[src/rtl/cpu_pkg.sv]
// Shared types and constants for the fetch path: fetch FSM states, instruction
// size and the branch word-offset scaling.
package cpu_pkg;

    typedef enum logic [1:0] {
        BOOT  = 2'd0,
        FETCH = 2'd1,
        HOLD  = 2'd2
    } fetch_state_e;

    localparam int unsigned INSTR_BYTES      = 4;
    localparam logic [31:0] DEFAULT_RESET_PC = 32'h0000_0000;
    localparam int unsigned WORD_SHIFT       = 2;

endpackage

[src/rtl/next_pc_calc.sv]
// Combinational next-PC selection: sequential PC+4 or taken conditional branch.
// Kept separate so a later jump extension can reuse the same adder path.
module next_pc_calc
    import cpu_pkg::*;
#(
    parameter int ADDR_W = 32
) (
    input  logic [ADDR_W-1:0] instr_pc_i,
    input  logic              branch_i,
    input  logic              alu_zero_i,
    input  logic [31:0]       branch_offset_i,
    output logic [ADDR_W-1:0] pc_plus4_o,
    output logic [ADDR_W-1:0] next_pc_o
);

    logic [ADDR_W-1:0] offset_bytes;
    logic [ADDR_W-1:0] target;
    logic              taken;

    // Offset is a signed word count; sign-extend before scaling to bytes.
    assign offset_bytes = ADDR_W'($signed(branch_offset_i)) << WORD_SHIFT;
    assign pc_plus4_o   = instr_pc_i + ADDR_W'(INSTR_BYTES);
    assign target       = pc_plus4_o + offset_bytes;
    assign taken        = branch_i & alu_zero_i;
    assign next_pc_o    = taken ? target : pc_plus4_o;

endmodule

[src/rtl/pc_fetch_unit.sv]
// Program counter owner: fetches from instruction memory and hands each word to
// decode over a valid/ready handshake, advancing the PC on acceptance.
//
// state | meaning
// BOOT  | one idle cycle after reset, no memory request
// FETCH | request at pc until imem_ack_i, capture word
// HOLD  | word presented to decode, wait for instr_ready_i
module pc_fetch_unit
    import cpu_pkg::*;
#(
    parameter int                ADDR_W   = 32,
    parameter logic [ADDR_W-1:0] RESET_PC = ADDR_W'(DEFAULT_RESET_PC)
) (
    input  logic              clk,
    input  logic              rst,
    output logic              imem_req_o,
    output logic [ADDR_W-1:0] imem_addr_o,
    input  logic              imem_ack_i,
    input  logic [31:0]       imem_rdata_i,
    output logic              instr_valid_o,
    input  logic              instr_ready_i,
    output logic [31:0]       instr_o,
    output logic [ADDR_W-1:0] instr_pc_o,
    output logic [ADDR_W-1:0] pc_plus4_o,
    input  logic              branch_i,
    input  logic              alu_zero_i,
    input  logic [31:0]       branch_offset_i,
    output logic [31:0]       instr_count_o
);

    fetch_state_e      state_q, state_d;
    logic [ADDR_W-1:0] pc_q, pc_d;
    logic [31:0]       instr_q, instr_d;
    logic [ADDR_W-1:0] instr_pc_q, instr_pc_d;
    logic              valid_q, valid_d;
    logic [31:0]       count_q, count_d;
    logic [ADDR_W-1:0] next_pc;

    next_pc_calc #(.ADDR_W(ADDR_W)) u_next_pc_calc (
        .instr_pc_i      (instr_pc_q),
        .branch_i        (branch_i),
        .alu_zero_i      (alu_zero_i),
        .branch_offset_i (branch_offset_i),
        .pc_plus4_o      (pc_plus4_o),
        .next_pc_o       (next_pc)
    );

    always_ff @(posedge clk or posedge rst) begin
        if (rst) begin
            state_q    <= BOOT;
            pc_q       <= RESET_PC;
            instr_q    <= '0;
            instr_pc_q <= RESET_PC;
            valid_q    <= 1'b0;
            count_q    <= '0;
        end else begin
            state_q    <= state_d;
            pc_q       <= pc_d;
            instr_q    <= instr_d;
            instr_pc_q <= instr_pc_d;
            valid_q    <= valid_d;
            count_q    <= count_d;
        end
    end

    always_comb begin
        state_d    = state_q;
        pc_d       = pc_q;
        instr_d    = instr_q;
        instr_pc_d = instr_pc_q;
        valid_d    = valid_q;
        count_d    = count_q;
        case (state_q)
            BOOT: state_d = FETCH;
            FETCH: begin
                if (imem_ack_i) begin
                    instr_d    = imem_rdata_i;
                    instr_pc_d = pc_q;
                    valid_d    = 1'b1;
                    state_d    = HOLD;
                end
            end
            HOLD: begin
                if (valid_q && instr_ready_i) begin
                    pc_d    = next_pc;
                    valid_d = 1'b0;
                    count_d = count_q + 32'd1;
                    state_d = FETCH;
                end
            end
            default: state_d = BOOT;
        endcase
    end

    // Acks outside FETCH never reach the capture path because req is low there.
    assign imem_req_o    = (state_q == FETCH);
    assign imem_addr_o   = pc_q;
    assign instr_valid_o = valid_q;
    assign instr_o       = instr_q;
    assign instr_pc_o    = instr_pc_q;
    assign instr_count_o = count_q;

endmodule

[config.mk]
export PLATFORM = asap7
export DESIGN_NAME = pc_fetch_unit
export DESIGN_NICKNAME = d
export VERILOG_FILES = /design/src/rtl/cpu_pkg.sv /design/src/rtl/next_pc_calc.sv /design/src/rtl/pc_fetch_unit.sv
export SDC_FILE = /design/constraint.sdc
export NUM_CORES = 1
export LEC_CHECK = 0
export ABC_AREA = 1
export BUFFER_PORTS_ARGS = -buffer_cell BUFx4_ASAP7_75t_R
export CORE_MARGIN = 0.5
export CORE_UTILIZATION = 45
export CORNER = BC
export DETAILED_ROUTE_END_ITERATION = 12
export GPL_ROUTABILITY_DRIVEN = 0
export PLACE_DENSITY = 0.66
export SLEW_MARGIN = 20
export SYNTH_ARGS = -nofsm -noshare
export SYNTH_HDL_FRONTEND = slang
export SYNTH_SLANG_ARGS = --single-unit
[constraint.sdc]
# times in ps, capacitances in fF
create_clock -name clk -period 390 [get_ports clk]
set_clock_uncertainty 20 [all_clocks]
set_input_delay 0 -clock clk [delete_from_list [all_inputs] [get_ports clk]]
set_output_delay 0 -clock clk [all_outputs]
set_load 1 [all_outputs]
==> Word-level counts from Yosys, hierarchy flattened <==
Index checks and enable logic that the tools add are counted.
Widths: inputs -> output; s select.
{ "word_totals": {"ff_bits": 131, "input_bits": 70, "elab_cells": 28} }
{ "op_classes": {"add_sub_neg": 3, "eq_ne": 4, "muxes": 7, "bitwise": 1, "n_reduce_logical": 7} }
{ "ops": {"columns": ["cell", "n"], "rows": [
  ["$add 32x1->32 const B", 1],
  ["$add 32x3->32 const B", 1],
  ["$add 32x32->32", 1],
  ["$mux 32", 1],
  ["$pmux 2 s3", 1],
  ["$reduce_and 2->1", 3],
  ["$mux 2", 2],
  ["$reduce_and 3->1", 1],
  ["$eq 2x1->1 const B", 1],
  ["$eq 2x2->1 const B", 1],
  ["$logic_not 2->1", 1],
  ["$mux 1", 2],
  ["$ne 2x1->1 const B", 1],
  ["$ne 2x2->1 const B", 1],
  ["$pmux 1 s2", 1],
  ["$reduce_bool 2->1", 1],
  ["$and 1x1->1", 1],
  ["$logic_and 1x1->1", 1]
]} }

==> Depth between registers and ports, before layout <==
Gate-level depths: netlist (run 1).
{ "depth": {"word_depth": 3, "mapped_depth": 20, "depth_no_buf": 19} }

==> Hierarchy <==
From an unflattened synthesis (run 1), not the netlist that was laid out.
{ "hier_totals": {"cells_unflattened": 1364, "area_unflattened_um2": 162.567} }
{ "by_module_without_submodules": {"columns": ["mod", "instances", "cells_each", "area_per_inst_um2", "seq_area_each_um2"], "rows": [
  ["pc_fetch_unit", 1, 669, 94.916, 49.659],
  ["next_pc_calc", 1, 695, 67.651, 0.000]
]} }

==> Worst setup path after synthesis (run 1) <==
No wires, ideal clock.
{ "synth_path": {"kind": "register to register", "start": "register instr_pc_q[7] (netlist: instr_pc_o[7])", "end": "register pc_q[16] (netlist: imem_addr_o[16])", "setup_time_ps": 15.5, "t_arrival_ps": 311.4, "required_time_ps": 354.5, "slack_ps": 43.1, "path_stages_with_launch": 14, "path_cell_list": "DFFASRHQNx1 NOR2x1 NAND2x1 NOR2x1 NAND2x2 XOR2x2 XNOR2x2 NOR2x1 AND2x2 OAI21x1 AND2x2 XOR2x2 NOR2x1 OAI22x1"} }
{ "synth_via": {"elab_chain_len": 3} }
{ "synth_lines": {"columns": ["element", "line", "rtl"], "rows": [
  ["start: declaration", "pc_fetch_unit.sv:34", "logic [ADDR_W-1:0] instr_pc_q, instr_pc_d;"],
  ["start signal: assignment", "pc_fetch_unit.sv:60", "instr_pc_q <= instr_pc_d;"],
  ["$add 32x3->32", "next_pc_calc.sv:22", "assign pc_plus4_o = instr_pc_i + ADDR_W'(INSTR_BYTES);"],
  ["named net pc_plus4_o[15]", "pc_fetch_unit.sv:24", "output logic [ADDR_W-1:0] pc_plus4_o,"],
  ["$add 32x32->32", "next_pc_calc.sv:23", "assign target = pc_plus4_o + offset_bytes;"],
  ["$mux 32", "next_pc_calc.sv:25", "assign next_pc_o = taken ? target : pc_plus4_o;"],
  ["end signal: assignment", "pc_fetch_unit.sv:58", "pc_q <= pc_d;"],
  ["end: declaration", "pc_fetch_unit.sv:32", "logic [ADDR_W-1:0] pc_q, pc_d;"]
]} }
The timed path passes the listed nets, and every way through them passes these cells.
A chain may end at the register's enable or synchronous reset.

==> Final worst setup path (run 1) <==
{ "layout_path": {"start": "register instr_pc_q[3] (netlist: instr_pc_o[3])", "end": "register pc_q[23] (netlist: imem_addr_o[23])"} }
{ "layout_via": {"elab_chain_len": 3} }
{ "layout_lines": {"columns": ["element", "line"], "rows": [
  ["$add 32x3->32 *", "next_pc_calc.sv:22"],
  ["$add 32x32->32", "next_pc_calc.sv:23"],
  ["$mux 32 *", "next_pc_calc.sv:25"]
]} }
Every way passes the cells marked *; elsewhere a longest branch is shown, timed or not.

==> run_summary.xml, run 1 <==
<?xml version="1.0" encoding="UTF-8"?>
<metrics>
  <group name="run_status">
    <metric name="result_of_the_run" unit="">complete, no violations</metric>
  </group>
  <group name="synth">
    <metric name="synth.lib_cells_used.distinct" unit="">42</metric>
    <metric name="yosys.area.top_type" unit="">DFFASRHQNx1_ASAP7_75t_R</metric>
    <metric name="fraction_of_synthesized_cell_area_taken_by_the_top_area_cell_type" unit="%">32.2</metric>
    <metric name="synth_area_per_cell" unit="um2">0.121</metric>
    <metric name="yosys_warnings" unit="">1</metric>
    <metric name="synthesis.area" unit="um2">154</metric>
    <metric name="synth_flop_cell" unit="">DFFASRHQNx1_ASAP7_75t_R</metric>
    <metric name="synth_xor_xnor_area_share" unit="%">6.17</metric>
    <metric name="netlist_top_cells_area" unit="">DFFASRHQNx1_ASAP7_75t_R, NOR2x1_ASAP7_75t_R, INVx1_ASAP7_75t_R</metric>
    <metric name="syn-instance-count" unit="">1272</metric>
    <metric name="synth-adder-area-share" unit="%">0.775</metric>
    <metric name="async_flop_share" unit="%">100</metric>
    <metric name="synth_compound_area_share" unit="%">21.5</metric>
    <metric name="synth_sequential_area_ratio" unit="%">32.2</metric>
    <metric name="combinational_family_with_the_most_area_after_synthesis" unit="">simple AND/OR/NAND/NOR gates</metric>
    <metric name="yosys_register_bits" unit="">131</metric>
    <metric name="post_synth_and_or_nand_nor_area_fraction" unit="%">28.9</metric>
  </group>
  <group name="worst_setup_path">
    <metric name="crit_path_start_kind" unit="">flop</metric>
    <metric name="cp.arrival" unit="ps">403</metric>
    <metric name="critical_path_class" unit="">flop to flop</metric>
    <metric name="data_required_critical_path" unit="ps">415</metric>
    <metric name="worstRegToRegCells" unit="">15</metric>
    <metric name="setup.worst_path.end_class" unit="">flop</metric>
    <metric name="cp_max_fo" unit="">6</metric>
  </group>
  <group name="detailed_routing">
    <metric name="drcViolationCount" unit="">0</metric>
    <metric name="post_drt_via_cell_ratio" unit="">6.26</metric>
    <metric name="drt-pass1-iter-count" unit="">6</metric>
    <metric name="totalWireLength" unit="mm">3.98</metric>
    <metric name="final_antenna_net_count" unit="">0</metric>
    <metric name="wl_m3" unit="mm">2.02</metric>
    <metric name="wl_m4" unit="um">366</metric>
    <metric name="wl_m2" unit="mm">1.46</metric>
    <metric name="num_vias" unit="">13329</metric>
    <metric name="drt-initial-drc-count" unit="">288</metric>
    <metric name="post_drt_wl_per_cell" unit="um">1.87</metric>
  </group>
  <group name="final_layout">
    <metric name="layout-area-overhead-vs-synth" unit="%">41.2</metric>
    <metric name="nets" unit="">2052</metric>
    <metric name="sequential_standard_cell_area" unit="um2">49.7</metric>
    <metric name="multi_input_comb_area" unit="um2">88.6</metric>
    <metric name="num-fill-cells" unit="">1846</metric>
    <metric name="antenna_cells" unit="">0</metric>
    <metric name="layout-drive-gt1-share" unit="%">40.4</metric>
  </group>
  <group name="timing">
    <metric name="hold_viol_final" unit="">0</metric>
    <metric name="max-slew-margin-rel" unit="%">46.6</metric>
    <metric name="final-max-slew-violation-count" unit="">0</metric>
    <metric name="finalWorstPathRequiredPeriod" unit="ps">379</metric>
    <metric name="setup_viol" unit="">0</metric>
    <metric name="setup_ws" unit="ps">11.5</metric>
    <metric name="achievable-frequency" unit="MHz">2640</metric>
    <metric name="timing.final.crit_share" unit="%">97.1</metric>
    <metric name="rsz0062_at_grt" unit="">yes</metric>
    <metric name="timing_worst_slew_pin_value" unit="ps">171</metric>
  </group>
  <group name="clock_network">
    <metric name="htree_levels" unit="">4</metric>
    <metric name="total_clock_sinks" unit="">131</metric>
    <metric name="clock_latency" unit="ps">63</metric>
    <metric name="clk_pin_slew" unit="ps">14</metric>
    <metric name="cts_made_buffers" unit="">17</metric>
    <metric name="max-clock-path-buffers" unit="">2</metric>
    <metric name="cts_tree" unit="">done</metric>
    <metric name="cts_root_buf" unit="">BUFx4_ASAP7_75t_R</metric>
  </group>
  <group name="power_and_ir_drop">
    <metric name="totalPowerFinal" unit="uW">4240</metric>
    <metric name="p_seq_share" unit="%">21.8</metric>
    <metric name="switching_share" unit="%">43.0</metric>
    <metric name="p_comb_share" unit="%">64.6</metric>
    <metric name="power.density_cell_area" unit="mW/mm2">19500</metric>
    <metric name="cellInternalPower" unit="uW">2420</metric>
    <metric name="power.leakage" unit="uW">0.120</metric>
    <metric name="irDropWorstVdd" unit="mV">7.15</metric>
    <metric name="p_sw" unit="uW">1830</metric>
    <metric name="clock_power_share" unit="%">13.7</metric>
  </group>
  <group name="place">
    <metric name="detailedPlace.worstSlack" unit="ps">16.0</metric>
    <metric name="io_buffers" unit="">229</metric>
    <metric name="hpwl" unit="mm">2.82</metric>
  </group>
  <group name="grt">
    <metric name="grt_overflow" unit="">0</metric>
    <metric name="grt_first_pass_wirelength" unit="mm">6.28</metric>
    <metric name="gr-usage-all-layers" unit="%">12.8</metric>
    <metric name="grt_start_max_net_pins" unit="">75</metric>
    <metric name="vias_in_the_first_global_route" unit="">12761</metric>
  </group>
  <group name="die">
    <metric name="num_rows" unit="">68</metric>
    <metric name="die_width" unit="um">19.5</metric>
    <metric name="start_util" unit="%">45.5</metric>
    <metric name="fp.dieArea" unit="um2">381</metric>
    <metric name="fp.coreArea" unit="um2">339</metric>
    <metric name="boundaryPins" unit="">232</metric>
    <metric name="die_height" unit="um">19.5</metric>
  </group>
  <group name="hold_path">
    <metric name="hold_depth" unit="">10</metric>
    <metric name="min_path_type" unit="">input pin to flop</metric>
  </group>
  <group name="flow_run">
    <metric name="timing.max_cap.violations" unit="">0</metric>
  </group>
</metrics>
==> stage by stage <==
stage,util [%],cells,cell area (um2),hold slack [ps],setup TNS (ps)
final,64.2,2129,218,1.50,0
after global routing,64.2,2129,218,0.675,-2.78
after CTS,63.4,2098,215,0.518,0
after detailed placement,54.6,1737,185,0.435,0
after global placement,54.6,1737,185,0.297,0
after floorplan,-,1402,160,-17.1,0
==> worst paths after layout <==
kind / start / endpoint / slack [ps]
setup / recovery: instr_pc_o[3] / imem_addr_o[23] / 11
hold / removal: branch_offset_i[27] / imem_addr_o[30] / 2
setup reg to reg: instr_pc_o[3] / imem_addr_o[23] / 11
hold reg to reg: imem_addr_o[17] / imem_addr_o[17] / 20
max in group asynchronous: rst / instr_pc_o[6] / 248
min in group asynchronous: rst / imem_addr_o[20] / 7
==> flip-flops by register name, summed over array words and instances, names as in the netlist <==
signal / flops
instr_valid_o: 1
state_q: 2
instr_count_o: 32
instr_pc_o: 32
instr_o: 32
imem_addr_o: 32
==> synth_stat cells (2+ instances only) <==
cell type and instances:
BUFx4_ASAP7_75t_R 2, BUFx4f_ASAP7_75t_R 3, MAJx2_ASAP7_75t_R 6, AO21x1_ASAP7_75t_R 98, OAI22x1_ASAP7_75t_R 8, BUFx6f_ASAP7_75t_R 2, AOI21x1_ASAP7_75t_R 76, AO22x1_ASAP7_75t_R 5
NAND3x1_ASAP7_75t_R 24, NOR3x1_ASAP7_75t_R 8, AOI22x1_ASAP7_75t_R 4, OA21x2_ASAP7_75t_R 24, INVx2_ASAP7_75t_R 4, XOR2x2_ASAP7_75t_R 49, AND5x1_ASAP7_75t_R 2, FAx1_ASAP7_75t_R 2
OR4x1_ASAP7_75t_R 2, NOR2x1_ASAP7_75t_R 194, NAND2x2_ASAP7_75t_R 23, OAI21x1_ASAP7_75t_R 88, AND3x1_ASAP7_75t_R 25, BUFx2_ASAP7_75t_R 37, XOR2x1_ASAP7_75t_R 4, INVx1_ASAP7_75t_R 271
AND2x2_ASAP7_75t_R 22, OR5x1_ASAP7_75t_R 3, BUFx8_ASAP7_75t_R 2, XNOR2x2_ASAP7_75t_R 6, NAND2x1_ASAP7_75t_R 108, DFFASRHQNx1_ASAP7_75t_R 131, AND4x1_ASAP7_75t_R 5, NOR2x2_ASAP7_75t_R 24
==> worst max-delay path: stages, from the launching register on <==
cell and delay, ps:
DFFASRHQNx1_ASAP7_75t_R 52, NOR2x2_ASAP7_75t_R 24, NAND2x2_ASAP7_75t_R 25, NOR2x2_ASAP7_75t_R 22
NAND2x2_ASAP7_75t_R 17, XOR2x2_ASAP7_75t_R 33, XNOR2x2_ASAP7_75t_R 36, OAI21x1_ASAP7_75t_R 19
NAND2x1_ASAP7_75t_R 13, NAND2x2_ASAP7_75t_R 14, AOI21x1_ASAP7_75t_R 12, NAND2x1_ASAP7_75t_R 15
XOR2x1_ASAP7_75t_R 17, BUFx2_ASAP7_75t_R 15, NOR2x1_ASAP7_75t_R 8, OAI22x1_ASAP7_75t_R 11
==> per-layer routing <==
metal	track usage, %	part of all wire, %	up-vias
M6	0	0	0
M4	2.55	9.2	174
M5	2.98	3.2	0
M3	27.0	51	753
M1	-	-	5198
M7	0	0	-
M2	29.8	37	7204
==> final cells by class <==
cell class	instances	share of cell area (%)
multi-input cells	818	40.7
inverters	275	5.57
clock inverters	10	0.649
tie cells	131	2.63
repair buffers	606	23.8
clock buffers	22	2.06
flip-flops and latches	131	22.8
well taps	136	1.82
==> repair_timing <==
action	4_1_cts	5_1_grt
setup endpoints to repair	0	15
gates resized for setup	0	2
hold buffers	329	0
endpoints found under the hold margin	159	0
setup buffers	0	31
==> cell usage in the layout, fill, tap and decap left out, types with 23 or more instances in the layout <==
cell type / count
DFFASRHQNx1_ASAP7_75t_R: 131
BUFx4_ASAP7_75t_R: 230
NOR2x2_ASAP7_75t_R: 25
BUFx3_ASAP7_75t_R: 44
NOR2x1_ASAP7_75t_R: 193
AOI21x1_ASAP7_75t_R: 76
OA21x2_ASAP7_75t_R: 24
AND3x1_ASAP7_75t_R: 24
XOR2x2_ASAP7_75t_R: 49
BUFx2_ASAP7_75t_R: 329
NAND2x2_ASAP7_75t_R: 23
NAND2x1_ASAP7_75t_R: 108
OAI21x1_ASAP7_75t_R: 88
TIEHIx1_ASAP7_75t_R: 131
NAND3x1_ASAP7_75t_R: 24
AO21x1_ASAP7_75t_R: 98
INVx1_ASAP7_75t_R: 269
==> kinds of logic after synthesis <==
kind of cell / after synthesis
and+or+nand+nor: 444
buffers and inverters: 322
AOI/OAI and AO/OA: 307
DFF: 131
xor gates and xnor gates: 59
adders and majority gates: 8
other: 1
==> power groups by stage <==
stage                     Sequential (uW)  Combinational (uW)  Clock (uW)
after detailed placement              945                2390           0
after global placement                943                2370           0
after CTS                             936                2620         586
after global routing                  935                2860         603
after floorplan                       887                1790           0
final                                 924                2740         579
(Power assumes the default switching activity.)
==> run 2, diff against run 1 <==
--- a/config.mk
+++ b/config.mk
@@ -13,6 +13,7 @@
 export DETAILED_ROUTE_END_ITERATION = 12
 export GPL_ROUTABILITY_DRIVEN = 0
 export PLACE_DENSITY = 0.66
+export REMOVE_ABC_BUFFERS = 1
 export SLEW_MARGIN = 20
 export SYNTH_ARGS = -nofsm -noshare
 export SYNTH_HDL_FRONTEND = slang
==> constraint.sdc (replaced) <==
# times in ps, capacitances in fF
create_clock -name clk -period 390 [get_ports clk]
set_clock_uncertainty 20 [all_clocks]
set_input_delay 78 -clock clk [delete_from_list [all_inputs] [get_ports clk]]
set_output_delay 78 -clock clk [all_outputs]
set_load 1 [all_outputs]
==> run_summary.xml, run 2 (same netlist as run 1, synthesis figures left out) <==
<?xml version="1.0" encoding="UTF-8"?>
<metrics>
  <group name="grt">
    <metric name="vias_in_the_first_global_route" unit="">10790</metric>
    <metric name="gr-max-usage-layer" unit="">M2</metric>
    <metric name="gr-usage-all-layers" unit="%">11.5</metric>
    <metric name="groute.layer.m4.usage" unit="%">2.87</metric>
    <metric name="grt_overflow" unit="">0</metric>
    <metric name="grt_start_max_net_pins" unit="">61</metric>
    <metric name="grtUsagem2" unit="%">27.7</metric>
    <metric name="grt_first_pass_wirelength" unit="mm">5.56</metric>
    <metric name="grt_util_m3" unit="%">22.9</metric>
  </group>
  <group name="die">
    <metric name="start_util" unit="%">45.5</metric>
    <metric name="die_width" unit="um">19.5</metric>
    <metric name="boundaryPins" unit="">232</metric>
    <metric name="die_height" unit="um">19.5</metric>
    <metric name="fp.dieArea" unit="um2">381</metric>
    <metric name="num_rows" unit="">68</metric>
    <metric name="fp.coreArea" unit="um2">339</metric>
  </group>
  <group name="timing">
    <metric name="timing_worst_slew_pin_value" unit="ps">187</metric>
    <metric name="finalWorstPathRequiredPeriod" unit="ps">382</metric>
    <metric name="timing.final.crit_share" unit="%">98.0</metric>
    <metric name="hold_viol_final" unit="">0</metric>
    <metric name="setup_viol" unit="">0</metric>
    <metric name="max-slew-margin-rel" unit="%">41.4</metric>
    <metric name="rsz0062_at_grt" unit="">yes</metric>
    <metric name="final-max-slew-violation-count" unit="">0</metric>
    <metric name="achievable-frequency" unit="MHz">2620</metric>
    <metric name="setup_total_negative_slack" unit="ps">0</metric>
  </group>
  <group name="final_layout">
    <metric name="nets" unit="">1732</metric>
    <metric name="most_frequent_standard_cell_in_the_layout_excluding_fill_and_tap_cells" unit="">INVx1_ASAP7_75t_R</metric>
    <metric name="num-fill-cells" unit="">1968</metric>
    <metric name="final_cell_mix" unit="">INVx1_ASAP7_75t_R, BUFx4_ASAP7_75t_R, NOR2x1_ASAP7_75t_R, DFFASRHQNx1_ASAP7_75t_R, TIEHIx1_ASAP7_75t_R</metric>
    <metric name="layout-drive-gt1-share" unit="%">29.2</metric>
    <metric name="antenna_cells" unit="">0</metric>
    <metric name="layout-area-overhead-vs-synth" unit="%">26.1</metric>
    <metric name="final_instance_count_without_filler_cells" unit="">1807</metric>
  </group>
  <group name="power_and_ir_drop">
    <metric name="totalPowerFinal" unit="uW">3950</metric>
    <metric name="irDropWorstVdd" unit="mV">4.60</metric>
    <metric name="power.density_cell_area" unit="mW/mm2">20300</metric>
    <metric name="power.leakage" unit="uW">0.107</metric>
  </group>
  <group name="clock_network">
    <metric name="max-clock-path-buffers" unit="">2</metric>
    <metric name="clock_latency" unit="ps">65</metric>
    <metric name="htree_levels" unit="">4</metric>
    <metric name="cts.hold.buffers_added" unit="">0</metric>
    <metric name="cts_made_buffers" unit="">17</metric>
    <metric name="clk_pin_slew" unit="ps">13</metric>
    <metric name="cts_root_buf" unit="">BUFx4_ASAP7_75t_R</metric>
    <metric name="total_clock_sinks" unit="">131</metric>
    <metric name="cts_tree" unit="">done</metric>
  </group>
  <group name="detailed_routing">
    <metric name="drcViolationCount" unit="">0</metric>
    <metric name="post_drt_via_cell_ratio" unit="">6.53</metric>
    <metric name="final_antenna_net_count" unit="">0</metric>
    <metric name="totalWireLength" unit="mm">3.56</metric>
    <metric name="drt-pass1-iter-count" unit="">4</metric>
    <metric name="drt-initial-drc-count" unit="">139</metric>
    <metric name="post_drt_wl_per_cell" unit="um">1.97</metric>
    <metric name="num_vias" unit="">11798</metric>
  </group>
  <group name="worst_setup_path">
    <metric name="data_required_critical_path" unit="ps">292</metric>
    <metric name="cp.arrival" unit="ps">284</metric>
    <metric name="setup.worst_path.end_class" unit="">output pin</metric>
    <metric name="crit_path_start_kind" unit="">flop</metric>
    <metric name="critical_path_class" unit="">flop to output pin</metric>
    <metric name="cp_max_fo" unit="">5</metric>
  </group>
  <group name="place">
    <metric name="hpwl" unit="mm">2.87</metric>
    <metric name="post-place-cells" unit="">1755</metric>
    <metric name="io_buffers" unit="">229</metric>
  </group>
  <group name="flow_run">
    <metric name="timing.max_cap.violations" unit="">0</metric>
  </group>
  <group name="hold_path">
    <metric name="min_path_type" unit="">input pin to flop</metric>
  </group>
  <group name="run_status">
    <metric name="result_of_the_run" unit="">complete, no violations</metric>
  </group>
</metrics>
[run 2: cell count changes in the layout (fill, tap and decap cells not counted), sizes merged]
cell and change:
CKINVDC -1, INV -4, BUF -317
[run 2: timing repair]
action                     CTS  global route
resized for setup            4             2
pin swaps                    5             4
gates cloned                 0             0
setup buffers               16             6
setup endpoints to repair    7             8
[run 2: final cells by class]
| class | instances | area (um2) | share of cell area (%) |
|---|---|---|---|
| inverter | 275 | 12.1 | 6.24 |
| timing repair buffer | 286 | 28.6 | 14.7 |
| clock buffer | 25 | 4.86 | 2.50 |
| tap | 136 | 3.97 | 2.04 |
| tie | 131 | 5.73 | 2.95 |
| multi-input combinational | 818 | 88.9 | 45.7 |
| sequential | 131 | 49.7 | 25.5 |
| clock inverter | 5 | 0.642 | 0.330 |
[run 2: routing by layer]
| metal | share of wire, % | wire length, um | vias to the layer above |
|---|---|---|---|
| M7 | 0 | 0 | - |
| M6 | 0 | 0 | 0 |
| M5 | 2.8 | 98 | 0 |
| M4 | 8.1 | 289 | 120 |
| M3 | 49 | 1730 | 585 |
| M2 | 41 | 1440 | 6537 |
| M1 | - | - | 4556 |
[run 2: where the power goes]
group / switching (uW) / internal, uW / leakage (uW) / total (uW)
Sequential: 159 / 740 / 0.0148 / 899
Combinational: 1340 / 1140 / 0.0869 / 2480
Clock: 215 / 354 / 0.00491 / 569
Total: 1710 / 2240 / 0.107 / 3950
[run 2: path summary, 6_finish.rpt]
path                             startpoint              end  slack, ps  depth (start not counted)
max                          instr_pc_o[21]   pc_plus4_o[31]          8                          9
min                        imem_rdata_i[12]      instr_o[12]         12                          2
max reg2reg                   instr_pc_o[2]  imem_addr_o[28]         14                         20
min reg2reg                  imem_addr_o[4]   imem_addr_o[4]         19                          1
max in group asynchronous               rst  imem_addr_o[14]        251                          3
min in group asynchronous               rst       instr_o[1]         19                          2
[run 2: stage by stage]
step	util (%)	setup WS, ps	area, um2	hold WS (ps)
CTS	57.2	-1.02	194	8.60
global route	57.4	-3.49	194	7.61
finish	57.4	7.68	194	11.9
floorplan	-	-84.7	156	16.9
global placement	55.1	15.1	187	18.0
detailed placement	55.1	12.3	187	18.6
[run 2: critical path, cell delays in order (launching register included)]
cell and delay [ps]:
DFFASRHQNx1_ASAP7_75t_R 54, NOR2x1_ASAP7_75t_R 24, NAND2x1_ASAP7_75t_R 16, NOR2x1_ASAP7_75t_R 15
INVx1_ASAP7_75t_R 16, NOR3x2_ASAP7_75t_R 21, AND3x1_ASAP7_75t_R 17, XOR2x2_ASAP7_75t_R 27
INVx1_ASAP7_75t_R 6, BUFx4_ASAP7_75t_R 18
==> run 3, diff against run 2 <==
--- a/config.mk
+++ b/config.mk
@@ -12,8 +12,9 @@
 export CORNER = BC
 export DETAILED_ROUTE_END_ITERATION = 12
 export GPL_ROUTABILITY_DRIVEN = 0
-export PLACE_DENSITY = 0.66
+export PLACE_DENSITY = 0.69
 export REMOVE_ABC_BUFFERS = 1
+export SKIP_CTS_REPAIR_TIMING = 1
 export SLEW_MARGIN = 20
 export SYNTH_ARGS = -nofsm -noshare
 export SYNTH_HDL_FRONTEND = slang
==> constraint.sdc (replaced) <==
# times in ps, capacitances in fF
create_clock -name clk -period 320 [get_ports clk]
set_clock_uncertainty 20 [all_clocks]
set_input_delay 64 -clock clk [delete_from_list [all_inputs] [get_ports clk]]
set_output_delay 64 -clock clk [all_outputs]
set_load 1 [all_outputs]
==> run_summary.xml, run 3 (same netlist as run 1, synthesis figures left out) <==
<?xml version="1.0" encoding="UTF-8"?>
<metrics>
  <group name="timing">
    <metric name="final-max-slew-violation-count" unit="">0</metric>
    <metric name="max-slew-margin-rel" unit="%">61.2</metric>
    <metric name="finalWorstPathRequiredPeriod" unit="ps">364</metric>
    <metric name="setup_viol" unit="">48</metric>
    <metric name="hold_viol_final" unit="">0</metric>
    <metric name="timing_worst_slew_pin_value" unit="ps">124</metric>
    <metric name="setup_total_negative_slack" unit="ps">-1300</metric>
    <metric name="rsz0062_at_grt" unit="">yes</metric>
    <metric name="setup_ws" unit="ps">-44.1</metric>
    <metric name="achievable-frequency" unit="MHz">2750</metric>
    <metric name="timing.final.crit_share" unit="%">114</metric>
  </group>
  <group name="grt">
    <metric name="grt_start_max_net_pins" unit="">52</metric>
    <metric name="vias_in_the_first_global_route" unit="">11698</metric>
    <metric name="grt_overflow" unit="">0</metric>
    <metric name="grt_util_m3" unit="%">24.7</metric>
    <metric name="gr-max-usage-layer" unit="">M2</metric>
    <metric name="groute.layer.m4.usage" unit="%">3.70</metric>
    <metric name="grt_first_pass_wirelength" unit="mm">5.84</metric>
    <metric name="gr-usage-all-layers" unit="%">12.0</metric>
    <metric name="grtUsagem2" unit="%">27.8</metric>
  </group>
  <group name="worst_setup_path">
    <metric name="setup.worst_path.end_class" unit="">output pin</metric>
    <metric name="data_required_critical_path" unit="ps">236</metric>
    <metric name="critical_path_class" unit="">flop to output pin</metric>
    <metric name="timing.critical_path.cells" unit="">NOR2x2 -&gt; BUFx6f -&gt; NAND2x2 -&gt; BUFx6f -&gt; NOR3x2 -&gt; NAND3x1 -&gt; BUFx6f -&gt; NOR3x2 -&gt; BUFx3 -&gt; NOR2x2 -&gt; INVx2 -&gt; BUFx6f</metric>
    <metric name="crit_path_start_kind" unit="">flop</metric>
    <metric name="cp_max_fo" unit="">5</metric>
    <metric name="cp.arrival" unit="ps">280</metric>
    <metric name="worstPathBufferInverterCount" unit="">6</metric>
    <metric name="slowest_delay" unit="ps">51</metric>
    <metric name="critical-path-top-cell-by-count" unit="">BUFx6f_ASAP7_75t_R</metric>
    <metric name="rrSetupSlack" unit="ps">-42</metric>
    <metric name="timing.critical_path.max_delay_family" unit="">buffers and inverters</metric>
    <metric name="crit_slowest_cell" unit="">DFFASRHQNx1_ASAP7_75t_R</metric>
  </group>
  <group name="clock_network">
    <metric name="cts_root_buf" unit="">BUFx4_ASAP7_75t_R</metric>
    <metric name="total_clock_sinks" unit="">131</metric>
    <metric name="htree_levels" unit="">4</metric>
    <metric name="clock_latency" unit="ps">66</metric>
    <metric name="cts_made_buffers" unit="">17</metric>
    <metric name="max-clock-path-buffers" unit="">2</metric>
    <metric name="cts_tree" unit="">done</metric>
    <metric name="clk_pin_slew" unit="ps">12</metric>
  </group>
  <group name="run_status">
    <metric name="failing_checks" unit="">negative setup slack</metric>
    <metric name="result_of_the_run" unit="">finished with violations</metric>
  </group>
  <group name="die">
    <metric name="fp.dieArea" unit="um2">381</metric>
    <metric name="num_rows" unit="">68</metric>
    <metric name="die_width" unit="um">19.5</metric>
    <metric name="start_util" unit="%">45.5</metric>
    <metric name="die_height" unit="um">19.5</metric>
    <metric name="fp.coreArea" unit="um2">339</metric>
    <metric name="boundaryPins" unit="">232</metric>
  </group>
  <group name="final_layout">
    <metric name="final_instance_count_without_filler_cells" unit="">2094</metric>
    <metric name="layout-area-overhead-vs-synth" unit="%">45.8</metric>
    <metric name="antenna_cells" unit="">0</metric>
    <metric name="final_non_filler_cell_area" unit="um2">225</metric>
    <metric name="most_frequent_standard_cell_in_the_layout_excluding_fill_and_tap_cells" unit="">BUFx3_ASAP7_75t_R</metric>
    <metric name="final_cell_mix" unit="">BUFx3_ASAP7_75t_R, INVx1_ASAP7_75t_R, BUFx4_ASAP7_75t_R, NOR2x1_ASAP7_75t_R</metric>
    <metric name="nets" unit="">2017</metric>
    <metric name="layout-drive-gt1-share" unit="%">42.3</metric>
    <metric name="utilization" unit="%">66.3</metric>
  </group>
  <group name="flow_run">
    <metric name="timing.max_cap.violations" unit="">0</metric>
  </group>
  <group name="place">
    <metric name="io_buffers" unit="">229</metric>
    <metric name="post-place-cells" unit="">1950</metric>
    <metric name="hpwl" unit="mm">3.01</metric>
    <metric name="detailedPlace.worstSlack" unit="ps">-24.9</metric>
    <metric name="place_area" unit="um2">205</metric>
  </group>
  <group name="detailed_routing">
    <metric name="post_drt_wl_per_cell" unit="um">1.83</metric>
    <metric name="drcViolationCount" unit="">0</metric>
    <metric name="num_vias" unit="">12978</metric>
    <metric name="final_antenna_net_count" unit="">0</metric>
    <metric name="drt-pass1-iter-count" unit="">4</metric>
    <metric name="totalWireLength" unit="mm">3.84</metric>
    <metric name="post_drt_via_cell_ratio" unit="">6.20</metric>
    <metric name="drt-initial-drc-count" unit="">192</metric>
  </group>
  <group name="hold_path">
    <metric name="min_path_type" unit="">input pin to asynchronous set/reset pin</metric>
  </group>
  <group name="power_and_ir_drop">
    <metric name="power.leakage" unit="uW">0.138</metric>
    <metric name="power.density_cell_area" unit="mW/mm2">24900</metric>
    <metric name="irDropWorstVdd" unit="mV">7.40</metric>
  </group>
</metrics>
run 3: cell types whose count changed in the layout (fill, tap and decap cells not counted), sizes merged:
cell     delta
BUF       +282
INV         +4
CKINVDC     +1
run 3: routing by layer:
metal	up-vias	wire length, um
M4	116	385
M7	-	0
M5	0	80
M6	0	0
M2	7036	1410
M3	701	1970
M1	5125	-
run 3: per-stage QoR:
step | power (uW) | hold WS, ps
floorplan | 3260 | 16.9
global placement | 4560 | 18.1
detailed placement | 4590 | 19.1
CTS | 5300 | -6.05
global route | 5800 | 5.45
finish | 5610 | 8.81
run 3: layout make-up:
class,count,area (um2)
well taps,136,3.97
clock inverters,10,1.44
fillers,1831,114
repair buffers,571,55.9
multi-input cells,818,91.4
flip-flops and latches,131,49.7
clock buffers,22,4.37
inverters,275,12.5
tie cells,131,5.73
run 3: path summary, 6_finish.rpt:
check,from,to,cells after the start
worst max-delay path,instr_pc_o[3],pc_plus4_o[30],12
worst min register to register,imem_addr_o[4],imem_addr_o[4],1
worst max register to register,instr_pc_o[3],imem_addr_o[28],17
worst min-delay path,rst,instr_o[0],3
max in group asynchronous,rst,imem_addr_o[30],4
min in group clk,imem_rdata_i[30],instr_o[30],3
run 3: power breakdown:
part | switching (uW) | internal, uW
logic | 1850 | 1970
registers | 188 | 901
clock network | 296 | 407
run 3: worst reg2reg max path, stage delays in order (launching register included):
cell and delay, ps:
DFFASRHQNx1_ASAP7_75t_R 51, NOR2x2_ASAP7_75t_R 17, NAND2x2_ASAP7_75t_R 21, NOR2x2_ASAP7_75t_R 21, NAND2x2_ASAP7_75t_R 22, BUFx3_ASAP7_75t_R 19, AND2x4_ASAP7_75t_R 16, XOR2x2_ASAP7_75t_R 30
NOR2x2_ASAP7_75t_R 13, NAND2x1_ASAP7_75t_R 10, NOR2x1_ASAP7_75t_R 13, OAI21x1_ASAP7_75t_R 23, NOR2x2_ASAP7_75t_R 20, NAND2x2_ASAP7_75t_R 15, INVx2_ASAP7_75t_R 7, OAI21x1_ASAP7_75t_R 10
AOI21x1_ASAP7_75t_R 10, OAI21x1_ASAP7_75t_R 11
